===== config.mk =====
export PLATFORM = asap7
export DESIGN_NAME = regularization
export DESIGN_NICKNAME = d
export VERILOG_FILES = /design/src/rtl/regularization_pkg.sv /design/src/rtl/regularization_lane.sv /design/src/rtl/regularization.sv
export SDC_FILE = /design/constraint.sdc
export NUM_CORES = 1
export LEC_CHECK = 0
export CAP_MARGIN = 20
export CORE_MARGIN = 1.5
export CORE_UTILIZATION = 50
export CORNER = TC
export DETAILED_ROUTE_END_ITERATION = 10
export DONT_BUFFER_PORTS = 1
export PLACE_DENSITY = 0.68
export REMOVE_ABC_BUFFERS = 1
export SLEW_MARGIN = 20
export SYNTH_ARGS = -nofsm -noshare
export SYNTH_HDL_FRONTEND = slang
export SYNTH_SLANG_ARGS = --single-unit

===== constraint.sdc =====
# times in ps, capacitances in fF
create_clock -name i_clk -period 459 [get_ports i_clk]
set_clock_uncertainty 5 [all_clocks]
set_input_delay 0 -clock i_clk [delete_from_list [all_inputs] [get_ports i_clk]]
set_output_delay 0 -clock i_clk [all_outputs]
set_load 2 [all_outputs]

===== src/rtl/regularization_pkg.sv =====
// Shared helpers for the regularization block.
// Holds only a width-sizing function; all tunable constants stay module parameters.
package regularization_pkg;

   // Bits needed to hold values 0..max_val, never less than one bit.
   function automatic int unsigned ctr_width(input int unsigned max_val);
      int unsigned w;
      w = $clog2(max_val + 1);
      return (w < 1) ? 1 : w;
   endfunction

endpackage : regularization_pkg


===== src/rtl/regularization_lane.sv =====
// One-bit debounce-and-hold-off lane.
// Ports:
//   i_clk    - clock, rising edge
//   i_reset  - asynchronous active-low reset
//   i_signal - raw input bit, sampled every edge
//   o_signal - regularized bit, straight from a flop
// A change is accepted after DEBOUNCE_TIME consecutive differing samples; the
// output is then frozen for DELAY edges before counting may start again.
module regularization_lane
   import regularization_pkg::*;
#(
   parameter int unsigned DEBOUNCE_TIME = 2,
   parameter int unsigned DELAY         = 100
) (
   input  logic i_clk,
   input  logic i_reset,
   input  logic i_signal,
   output logic o_signal
);

   localparam int unsigned CNT_W  = ctr_width(DEBOUNCE_TIME);
   localparam int unsigned HOLD_W = ctr_width(DELAY);

   // Count value at which the next differing sample completes the debounce.
   localparam logic [CNT_W-1:0]  CNT_LAST  = CNT_W'(DEBOUNCE_TIME - 1);
   localparam logic [HOLD_W-1:0] HOLD_LOAD = HOLD_W'(DELAY);

   logic              out_q,  out_d;
   logic [CNT_W-1:0]  cnt_q,  cnt_d;
   logic [HOLD_W-1:0] hold_q, hold_d;

   // Next-state: hold-off has priority, then stability counting.
   // cnt never passes CNT_LAST (it clears on acceptance) and hold only
   // decrements while nonzero, so neither counter can wrap.
   always_comb begin
      out_d  = out_q;
      cnt_d  = cnt_q;
      hold_d = hold_q;
      if (hold_q != '0) begin
         hold_d = hold_q - HOLD_W'(1);
         cnt_d  = '0;
      end else if (i_signal == out_q) begin
         cnt_d = '0;
      end else if (cnt_q == CNT_LAST) begin
         out_d  = i_signal;
         cnt_d  = '0;
         hold_d = HOLD_LOAD;
      end else begin
         cnt_d = cnt_q + CNT_W'(1);
      end
   end

   // Lane state registers.
   always_ff @(posedge i_clk or negedge i_reset) begin
      if (!i_reset) begin
         out_q  <= 1'b0;
         cnt_q  <= '0;
         hold_q <= '0;
      end else begin
         out_q  <= out_d;
         cnt_q  <= cnt_d;
         hold_q <= hold_d;
      end
   end

   assign o_signal = out_q;

endmodule : regularization_lane


===== src/rtl/regularization.sv =====
// N independent debounce/hold-off lanes for sign or condition bits.
// Ports:
//   i_clk    - clock, rising edge
//   i_reset  - asynchronous active-low reset
//   i_signal - N raw bits, sampled every edge
//   o_signal - N regularized bits, each driven from a lane flop
module regularization #(
   parameter int unsigned DEBOUNCE_TIME = 2,
   parameter int unsigned DELAY         = 100,
   parameter int unsigned N             = 2
) (
   input  logic         i_clk,
   input  logic         i_reset,
   input  logic [N-1:0] i_signal,
   output logic [N-1:0] o_signal
);

   // Lanes share nothing but clock and reset.
   for (genvar g = 0; g < int'(N); g++) begin : g_lane
      regularization_lane #(
         .DEBOUNCE_TIME (DEBOUNCE_TIME),
         .DELAY         (DELAY)
      ) u_lane (
         .i_clk    (i_clk),
         .i_reset  (i_reset),
         .i_signal (i_signal[g]),
         .o_signal (o_signal[g])
      );
   end

endmodule : regularization


==> flow_summary.ini, run 1 <==
[status]
status = finished clean

[floorplanning]
dieHeight_um = 8.27
die_x_um = 8.27
die_area_um2 = 68.4
rows = 19
ios = 6
core_area_um2 = 26.9
start_util_pct = 51.7

[layout]
drive_gt1_share_pct = 34.5
stdcell_count = 157
area_growth_pct = 20.8
final_cell_mix = 20 x DFFASRHQNx1, 20 x TIEHIx1, 15 x BUFx2
antenna_cells = 0
design_area_um2 = 16.8
fillers = 139
nets = 125
fin_util_pct = 62.4

[global_routing]
grt_pass1_wl_um = 330
use_m3_pct = 7.19
grt_pass1_vias = 815
use_m4_pct = 1.45
top_usage_layer = M2
m2_usage_pct = 8.02
grt-ovfl-total = 0
grt.total_usage_pct = 3.70
grt_start_max_net_pins = 21

[sta]
whs_ps = 2.75
relSlewSlack_pct = 73.7
setup_viol_count_final = 0
slew_viol_final = 0
fmaxAchievable_ghz = 3.77
period_share_pct = 57.8
setup_ws_ps = 194
min_period_ps = 265
rsz0062_at_grt = no
tightest_slew_ps = 84.1
fin_setup_tns_ps = 0
hold_viol = 0

[setup_path]
cp_data_required_time_ps = 484
slowest_stage = DFFASRHQNx1
endpoint_kind = flop
cp.arrival_ps = 290
path_cells = AND4x2 > AND4x2 > AND3x1 > BUFx2 > AO21x1 > BUFx2
critPathMaxStageDelay_ps = 73
crit_type = reg -> reg
startpoint_type = flop
critical_path_peak_fanout = 6

[yosys]
synth_top_area_share_pct = 54.6
yosysSeqAreaShare_pct = 54.6
syn_area_per_cell_um2 = 0.160
synth_top_area_cell = DFFASRHQNx1
yosysWarnings = 1
ys_seq_elements = 20
syn_inst = 87
yosysUniqueCellTypes = 17
ys_top_cells_by_area = DFFASRHQNx1 55%, OA21x2 5.9%, XNOR2x2 4.6%
syn_area_um2 = 13.9

[route]
drc = 0
ant_nets = 0
vias = 815
drtIter0Drc = 40
firstDrtPassIters = 2
viasPerCell = 5.19
post_drt_wl_per_cell_um = 1.16
wirelength_um = 182

[clock_tree]
ctsHtreeMaxLevel = 1
cts.root.buffer_cell = BUFx2
post_cts_resized = 0
clk_path_buf_depth = 2
hold_buffers = 10
clk_latency_ps = 45
cts_tree = done
numCtsBuffers = 3
postCtsSetupBuffers = 0
cts.clk_slew.worst_paths_ps = 32
clock_sinks = 20

[placement]
dp.cells = 142
preCtsSetupSlack_ps = 226
placed_area_um2 = 15.7
io_buffer_count = 0
hpwl_um = 133
gp_congestion = 0.502

[power_and_ir_drop]
p_leak_nw = 11.8
finalPower_mw = 0.128
ir_worst_vdd_v = 0.00274
power_per_cell_area_nw_per_um2 = 7650

[run]
cap_viol_max_count = 0

[hold_path]
min_path_type = in -> async
==> sequential cells by signal, summed over array words and instances, names as in the netlist <==
register,count
g_lane.u_lane.cnt_q,4
g_lane.u_lane.o_signal,2
g_lane.u_lane.hold_q,14
==> cell type report <==
class / instances / area (um^2) / share of cell area, %
timing repair buffer: 12 / 0.875 / 5.22
inverter: 13 / 0.569 / 3.39
tap: 38 / 1.11 / 6.61
tie: 20 / 0.875 / 5.22
clock buffer: 3 / 0.219 / 1.30
multi-input combinational: 51 / 5.54 / 33.0
sequential: 20 / 7.58 / 45.2
==> cells by family (layout without fill, tap and decap cells) <==
| group | after synthesis | count (layout) | synth area share [%] |
|---|---|---|---|
| AOI/OAI and AO/OA | 20 | 20 | 14.9 |
| xor gates and xnor gates | 4 | 4 | 4.62 |
| buffers and inverters | 15 | 28 | 5.15 |
| DFF | 20 | 20 | 54.6 |
| other | 1 | 20 | 0.315 |
| and+or+nand+nor | 27 | 27 | 20.4 |
==> report_power, final <==
group	total, mW	internal [mW]	switching, mW
Sequential	0.0625	0.0529	0.00967
Combinational	0.0444	0.0247	0.0196
Clock	0.0213	0.00685	0.0145
==> path summary, 6_finish.rpt <==
kind,start,to,slack [ps],cells after the start
max,g_lane[0].u_lane.hold_q[0],g_lane[0].u_lane.o_signal,194,6
min,i_reset,g_lane[1].u_lane.cnt_q[0],3,4
max reg2reg,g_lane[0].u_lane.hold_q[0],g_lane[0].u_lane.o_signal,194,6
min reg2reg,g_lane[0].u_lane.hold_q[6],g_lane[0].u_lane.hold_q[6],59,1
max in group asynchronous,i_reset,g_lane[0].u_lane.hold_q[6],422,4
min in group i_clk,i_signal[1],g_lane[1].u_lane.cnt_q[0],18,4
==> per-layer routing <==
layer	routed length [um]	share of wire (%)	vias to the layer above
M5	7	3.8	0
M6	0	0	0
M1	-	-	328
M7	0	0	-
M3	89	49	20
M4	8	4.4	9
M2	76	42	458
==> synthesized netlist by cell type <==
| cell | n |
|---|---|
| AND2x2 | 4 |
| INVx1 | 13 |
| XNOR2x2 | 4 |
| NAND2x1 | 6 |
| AND3x1 | 7 |
| AND4x2 | 4 |
| OAI21x1 | 3 |
| AND3x4 | 2 |
| NOR2x1 | 2 |
| DFFASRHQNx1 | 20 |
| AND2x4 | 2 |
| OA21x2 | 8 |
| TIEHIx1 | 1 |
| OA211x2 | 2 |
| AO21x1 | 5 |
| AOI21x1 | 2 |
| BUFx2 | 2 |
==> worst max-delay path, delay by kind of cell (launching register included) <==
| kind | cells | cell delay, ps |
|---|---|---|
| AO/OA/AOI/OAI | 1 | 15 |
| AND/OR/NAND/NOR | 3 | 121 |
| flip-flops | 1 | 73 |
| buffers and inverters | 2 | 35 |
(Power assumes the default switching activity.)
==> inputs of run 2 (changes only) <==
--- a/config.mk
+++ b/config.mk
@@ -5,13 +5,14 @@
 export SDC_FILE = /design/constraint.sdc
 export NUM_CORES = 1
 export LEC_CHECK = 0
+export ABC_AREA = 1
 export CAP_MARGIN = 20
 export CORE_MARGIN = 1.5
 export CORE_UTILIZATION = 50
 export CORNER = TC
 export DETAILED_ROUTE_END_ITERATION = 10
 export DONT_BUFFER_PORTS = 1
-export PLACE_DENSITY = 0.68
+export PLACE_DENSITY = 0.7
 export REMOVE_ABC_BUFFERS = 1
 export SLEW_MARGIN = 20
 export SYNTH_ARGS = -nofsm -noshare
==> constraint.sdc (replaced) <==
# times in ps, capacitances in fF
create_clock -name i_clk -period 230 [get_ports i_clk]
set_clock_uncertainty 5 [all_clocks]
set_input_delay 0 -clock i_clk [delete_from_list [all_inputs] [get_ports i_clk]]
set_output_delay 0 -clock i_clk [all_outputs]
set_load 2 [all_outputs]
==> run 2 against run 1 <==
Critical path depth is the same. Sequential share of layout area shrank 7.8 points. Area after synthesis grew 24%. Flip-flop and latch count is the same. Largest cell class is now multi-input gates.
==> flow_summary.ini, run 2 <==
[status]
status = finished clean

[power_and_ir_drop]
ir_worst_vdd_v = 0.00366
power_per_cell_area_nw_per_um2 = 6100
p_leak_nw = 15.7

[yosys]
synth_top_area_cell = DFFASRHQNx1
synth_top_area_share_pct = 44.0
yosysWarnings = 1
synthFlopType = DFFASRHQNx1
syn_inst = 113
syn_area_per_cell_um2 = 0.153
ys_seq_elements = 20
yosysSeqAreaShare_pct = 44.0
yosysUniqueCellTypes = 21
yosys.cell_count.top_type = DFFASRHQNx1
synth_async_sr_flop_share_pct = 100
synthTopCellsByCount = 20 x DFFASRHQNx1, 15 x NAND2x2, 12 x INVx1
syn_area_um2 = 17.2
ys_top_cells_by_area = DFFASRHQNx1 44%, NAND2x2 13%, NOR2x2 5.9%

[clock_tree]
clk_latency_ps = 45
postCtsSetupBuffers = 0
cts.clk_slew.worst_paths_ps = 32
clk_path_buf_depth = 2
ctsHtreeMaxLevel = 1
cts.root.buffer_cell = BUFx2
clock_sinks = 20
numCtsBuffers = 3
cts_tree = done

[route]
wl_m4_um = 18
wl_m3_um = 112
drtIter0Drc = 14
m2Wirelength_um = 85
post_drt_wl_per_cell_um = 1.19
firstDrtPassIters = 2
viasPerCell = 5.05
wirelength_um = 222
drc = 0
vias = 944
ant_nets = 0

[layout]
fin_util_pct = 61.2
area_growth_pct = 17.4
top_register = g_lane.u_lane.hold_q
largest_reg_flops = 14
nets = 151
final_cell_mix = 20 x DFFASRHQNx1, 20 x TIEHIx1, 15 x NAND2x2, 15 x BUFx2, 12 x INVx1
antenna_cells = 0
fillers = 162
stdcell_count = 187
drive_gt1_share_pct = 40.7

[setup_path]
r2r-start = g_lane[1].u_lane.hold_q[0]
critical_path_peak_fanout = 5
rr_worst_depth = 6
cp.arrival_ps = 242
rr_endpoint = g_lane[1].u_lane.o_signal
crit_type = reg -> reg
path_cells = NAND2x2 > NOR2x1 > NAND2x2 > OAI21x1 > OAI21x1 > BUFx2
slowest_stage = DFFASRHQNx1
startpoint_type = flop
critPathMaxStageDelay_ps = 85
cp_data_required_time_ps = 258
critical_path_buf_inv_count = 1
ff2ff_setup_slack_ps = 16
endpoint_kind = flop
crit_family = flip-flops

[hold_path]
min_path_cells = 5
min_from = i_signal[1]
min_path_type = in -> reg
hold_end = g_lane[1].u_lane.cnt_q[0]

[placement]
dp.cells = 172
preCtsSetupSlack_ps = 21.7
gp_congestion = 0.525
hpwl_um = 173
io_buffer_count = 0

[floorplanning]
ios = 6
die_area_um2 = 78.7
die_x_um = 8.87
dieHeight_um = 8.87
start_util_pct = 52.2
core_area_um2 = 33.1
rows = 21

[sta]
rsz0062_at_grt = no
slew_viol_final = 0
relSlewSlack_pct = 73.0
min_period_ps = 214
setup_viol_count_final = 0
tightest_slew_ps = 86.4
fmaxAchievable_ghz = 4.67
period_share_pct = 93.1
setup_ws_ps = 15.9
fin_setup_tns_ps = 0
hold_viol = 0

[global_routing]
grt_pass1_vias = 963
grt.total_usage_pct = 3.92
grt-ovfl-total = 0
grt_pass1_wl_um = 405
grt_start_max_net_pins = 21

[run]
cap_viol_max_count = 0
-- run 2: cell count changes in the layout (fill, tap and decap cells not counted), sizes merged, moves of 4 or more --
| cell | before | now |
|---|---|---|
| OA21 | 8 | 4 |
| AND3 | 9 | 0 |
| NOR2 | 2 | 14 |
| AND4 | 4 | 0 |
| INV | 13 | 18 |
| OAI21 | 3 | 8 |
| NAND2 | 6 | 26 |
-- run 2: through the flow --
step	hold WS [ps]	total power [mW]	cell area, um^2
2_1_floorplan	-26.2	0.0779	17.9
3_3_place_gp	-25.7	0.0780	19.2
3_5_place_dp	-25.7	0.0780	19.2
4_1_cts	0.677	0.125	20.3
5_1_grt	0.985	0.129	20.3
6_report	1.97	0.123	20.3
-- run 2: area by class of cell --
type	instances	area [um^2]	share of cell area (%)
inverters	18	0.962	4.75
tie cells	20	0.875	4.32
clock buffers	3	0.219	1.08
multi-input cells	72	8.51	42.0
flip-flops and latches	20	7.58	37.4
well taps	42	1.22	6.05
repair buffers	12	0.875	4.32
-- run 2: worst max-delay path by stage --
stage / start / slack, ps / cells past startpoint / to
after global routing: g_lane[0].u_lane.hold_q[0] / 8 / 6 / g_lane[0].u_lane.o_signal
after detailed placement: g_lane[0].u_lane.hold_q[2] / 22 / 6 / g_lane[0].u_lane.hold_q[4]
after CTS: g_lane[1].u_lane.hold_q[0] / 15 / 6 / g_lane[1].u_lane.o_signal
after global placement: g_lane[0].u_lane.hold_q[2] / 23 / 6 / g_lane[0].u_lane.hold_q[4]
after floorplan: g_lane[0].u_lane.hold_q[2] / 29 / 6 / g_lane[0].u_lane.hold_q[4]
final: g_lane[1].u_lane.hold_q[0] / 16 / 6 / g_lane[1].u_lane.o_signal
-- run 2: cells by family after synthesis --
group | synth area share (%)
flops | 44.0
xor+xnor | 3.89
buf+inv | 6.42
simple gates | 34.2
other cells | 0.254
compound gates | 11.3
-- run 2: routing by layer --
metal / global-route usage (%) / part of all wire [%] / vias to the layer above
M1: - / - / 378
M2: 8.67 / 38 / 527
M3: 8.00 / 50 / 32
M4: 1.15 / 8.1 / 7
M5: 1.24 / 2.3 / 0
M6: 0 / 0 / 0
M7: 0 / 0 / -
-- run 2: where the power goes --
group / internal [mW] / switching, mW / total (mW)
combinational: 0.00284 / 0.00652 / 0.00938
clock: 0.0137 / 0.0291 / 0.0428
sequential: 0.0713 / 0 / 0.0713
total: 0.0878 / 0.0356 / 0.123
-- run 2: worst register-to-register path, stage by stage, from the launching register on --
cell and delay, ps:
DFFASRHQNx1 85, NAND2x2 25, NOR2x1 19, NAND2x2 24
OAI21x1 15, OAI21x1 10, BUFx2 19
-- run 2: repair_timing --
action / in CTS / in global routing
endpoints found under the hold margin: 32 / 0
resized for setup: 0 / 0
hold buffers: 12 / 0
==> inputs of run 3 (changes only) <==
--- a/config.mk
+++ b/config.mk
@@ -5,7 +5,6 @@
 export SDC_FILE = /design/constraint.sdc
 export NUM_CORES = 1
 export LEC_CHECK = 0
-export ABC_AREA = 1
 export CAP_MARGIN = 20
 export CORE_MARGIN = 1.5
 export CORE_UTILIZATION = 50
==> run 3 against run 2 <==
First-iteration DRC count is 14% lower. Worst setup slack worse by 9.0 ps. Die area is 13% lower. Critical path depth is 2 lower. Global-route usage is 0.10 points lower. Final cell count is 13% lower. Design area is 15% lower. Fmax is 4.0% lower. Power is 120% higher. Flip-flop and latch count stayed put. Sequential share of layout area is 6.6 points higher. Critical endpoint is now g_lane[1].u_lane.cnt_q[1]. Largest power group unchanged.
==> flow_summary.ini, run 3 (synthesized netlist as in run 1, its figures left out) <==
[status]
status = finished clean

[power_and_ir_drop]
seqPwrFrac_pct = 44.9
internal_power_mw = 0.179
p_sw_share_pct = 33.6
pwr-share-clk_pct = 15.6
p_leak_nw = 12.6
ir_worst_vdd_v = 0.00716
power_per_cell_area_nw_per_um2 = 15600
comb_power_share_pct = 39.5
p_sw_mw = 0.0905

[sta]
hold_viol = 0
relSlewSlack_pct = 73.5
rsz0062_at_grt = no
tightest_slew_ps = 84.7
setup_viol_count_final = 0
whs_ps = 2.05
fmaxAchievable_ghz = 4.48
min_period_ps = 223
slew_viol_final = 0
period_share_pct = 97.0
fin_setup_tns_ps = 0

[floorplanning]
ios = 6
dieHeight_um = 8.27
rows = 19
die_x_um = 8.27
die_area_um2 = 68.4
core_area_um2 = 26.9
start_util_pct = 51.7

[clock_tree]
cts_tree = done
ctsHtreeMaxLevel = 1
clk_path_buf_depth = 2
cts.clk_slew.worst_paths_ps = 31
numCtsBuffers = 3
cts.root.buffer_cell = BUFx2
clock_sinks = 20
post_cts_resized = 0
clk_latency_ps = 45

[setup_path]
slowest_stage = DFFASRHQNx1
path_cells = AND4x2 > AND4x2 > AND3x4 > AND2x4
startpoint_type = flop
cp.arrival_ps = 248
cp_data_required_time_ps = 255
crit_type = reg -> reg
endpoint_kind = flop
crit_path_frequent_cell = AND4x2
critical_path_peak_fanout = 4
rr_worst_depth = 4
critPathMaxStageDelay_ps = 67

[layout]
final_cell_mix = 20 x DFFASRHQNx1, 20 x TIEHIx1, 13 x INVx1, 13 x BUFx2, 8 x OA21x2
fillers = 146
area_growth_pct = 24.2
fin_util_pct = 64.1
top_register = g_lane.u_lane.hold_q
nets = 130
multi_input_area_um2 = 5.54
drive_gt1_share_pct = 37.1
antenna_cells = 0
seqCellArea_um2 = 7.58
largest_reg_flops = 14

[global_routing]
grt_pass1_wl_um = 343
grt.total_usage_pct = 3.82
grt_start_max_net_pins = 21
grt-ovfl-total = 0
grt_pass1_vias = 855

[placement]
io_buffer_count = 0
hpwl_um = 143
gp_congestion = 0.514

[hold_path]
min_path_type = in -> async

[route]
vias = 835
post_drt_wl_per_cell_um = 1.19
wirelength_um = 192
firstDrtPassIters = 2
ant_nets = 0
drtIter0Drc = 12
viasPerCell = 5.15
drc = 0

[run]
cap_viol_max_count = 0
[run 3: metal layers]
layer | wire (um) | global-route usage [%] | share of wire, %
M4 | 10 | 1.57 | 5.2
M3 | 102 | 8.24 | 53
M6 | 0 | 0 | 0
M7 | 0 | 0 | 0
M2 | 74 | 7.42 | 39
M5 | 4 | 1.23 | 2.1
[run 3: path summary, 6_finish.rpt]
kind                                            startpoint                          to  slack, ps
worst min-delay path                               i_reset  g_lane[0].u_lane.hold_q[2]          2
max in group asynchronous                          i_reset  g_lane[1].u_lane.hold_q[1]        194
min in group i_clk                             i_signal[0]   g_lane[0].u_lane.o_signal         14
worst max-delay path            g_lane[1].u_lane.hold_q[3]   g_lane[1].u_lane.cnt_q[1]          7
worst min register to register  g_lane[1].u_lane.hold_q[4]  g_lane[1].u_lane.hold_q[4]         60
worst max register to register  g_lane[1].u_lane.hold_q[3]   g_lane[1].u_lane.cnt_q[1]          7
[run 3: area by class of cell]
cell class              instances  area share [%]
multi-input cells              51            32.1
inverters                      13            3.30
repair buffers                 17            7.78
clock buffers                   3            1.27
tie cells                      20            5.08
flip-flops and latches         20            44.0
well taps                      38            6.43
[run 3: worst max-delay path, delay by kind of cell, from the launching register on]
family	cells	cell delay, ps
and+or+nand+nor	4	136
DFF	1	67
[run 3: power by group through the flow]
stage	clock network, mW	logic (mW)	registers, mW
2_1_floorplan	0	0.0767	0.126
3_3_place_gp	0	0.0993	0.124
3_5_place_dp	0	0.101	0.124
4_1_cts	0.0433	0.106	0.121
5_1_grt	0.0464	0.111	0.122
6_report	0.0422	0.106	0.121
[run 3: stage by stage]
stage / std cells / worst slack, ps / area (um^2) / power, mW
after floorplan: 104 / 4.99 / 14.6 / 0.202
after global placement: 149 / 12.8 / 16.3 / 0.223
after detailed placement: 149 / 10.8 / 16.3 / 0.225
after CTS: 162 / 6.96 / 17.2 / 0.270
after global routing: 162 / 1.74 / 17.2 / 0.280
final: 162 / 6.97 / 17.2 / 0.270
[run 3: repair_timing]
| action | CTS | global route |
|---|---|---|
| endpoints found under the hold margin | 26 | 0 |
| hold buffers | 10 | 0 |
| setup buffers | 0 | 0 |
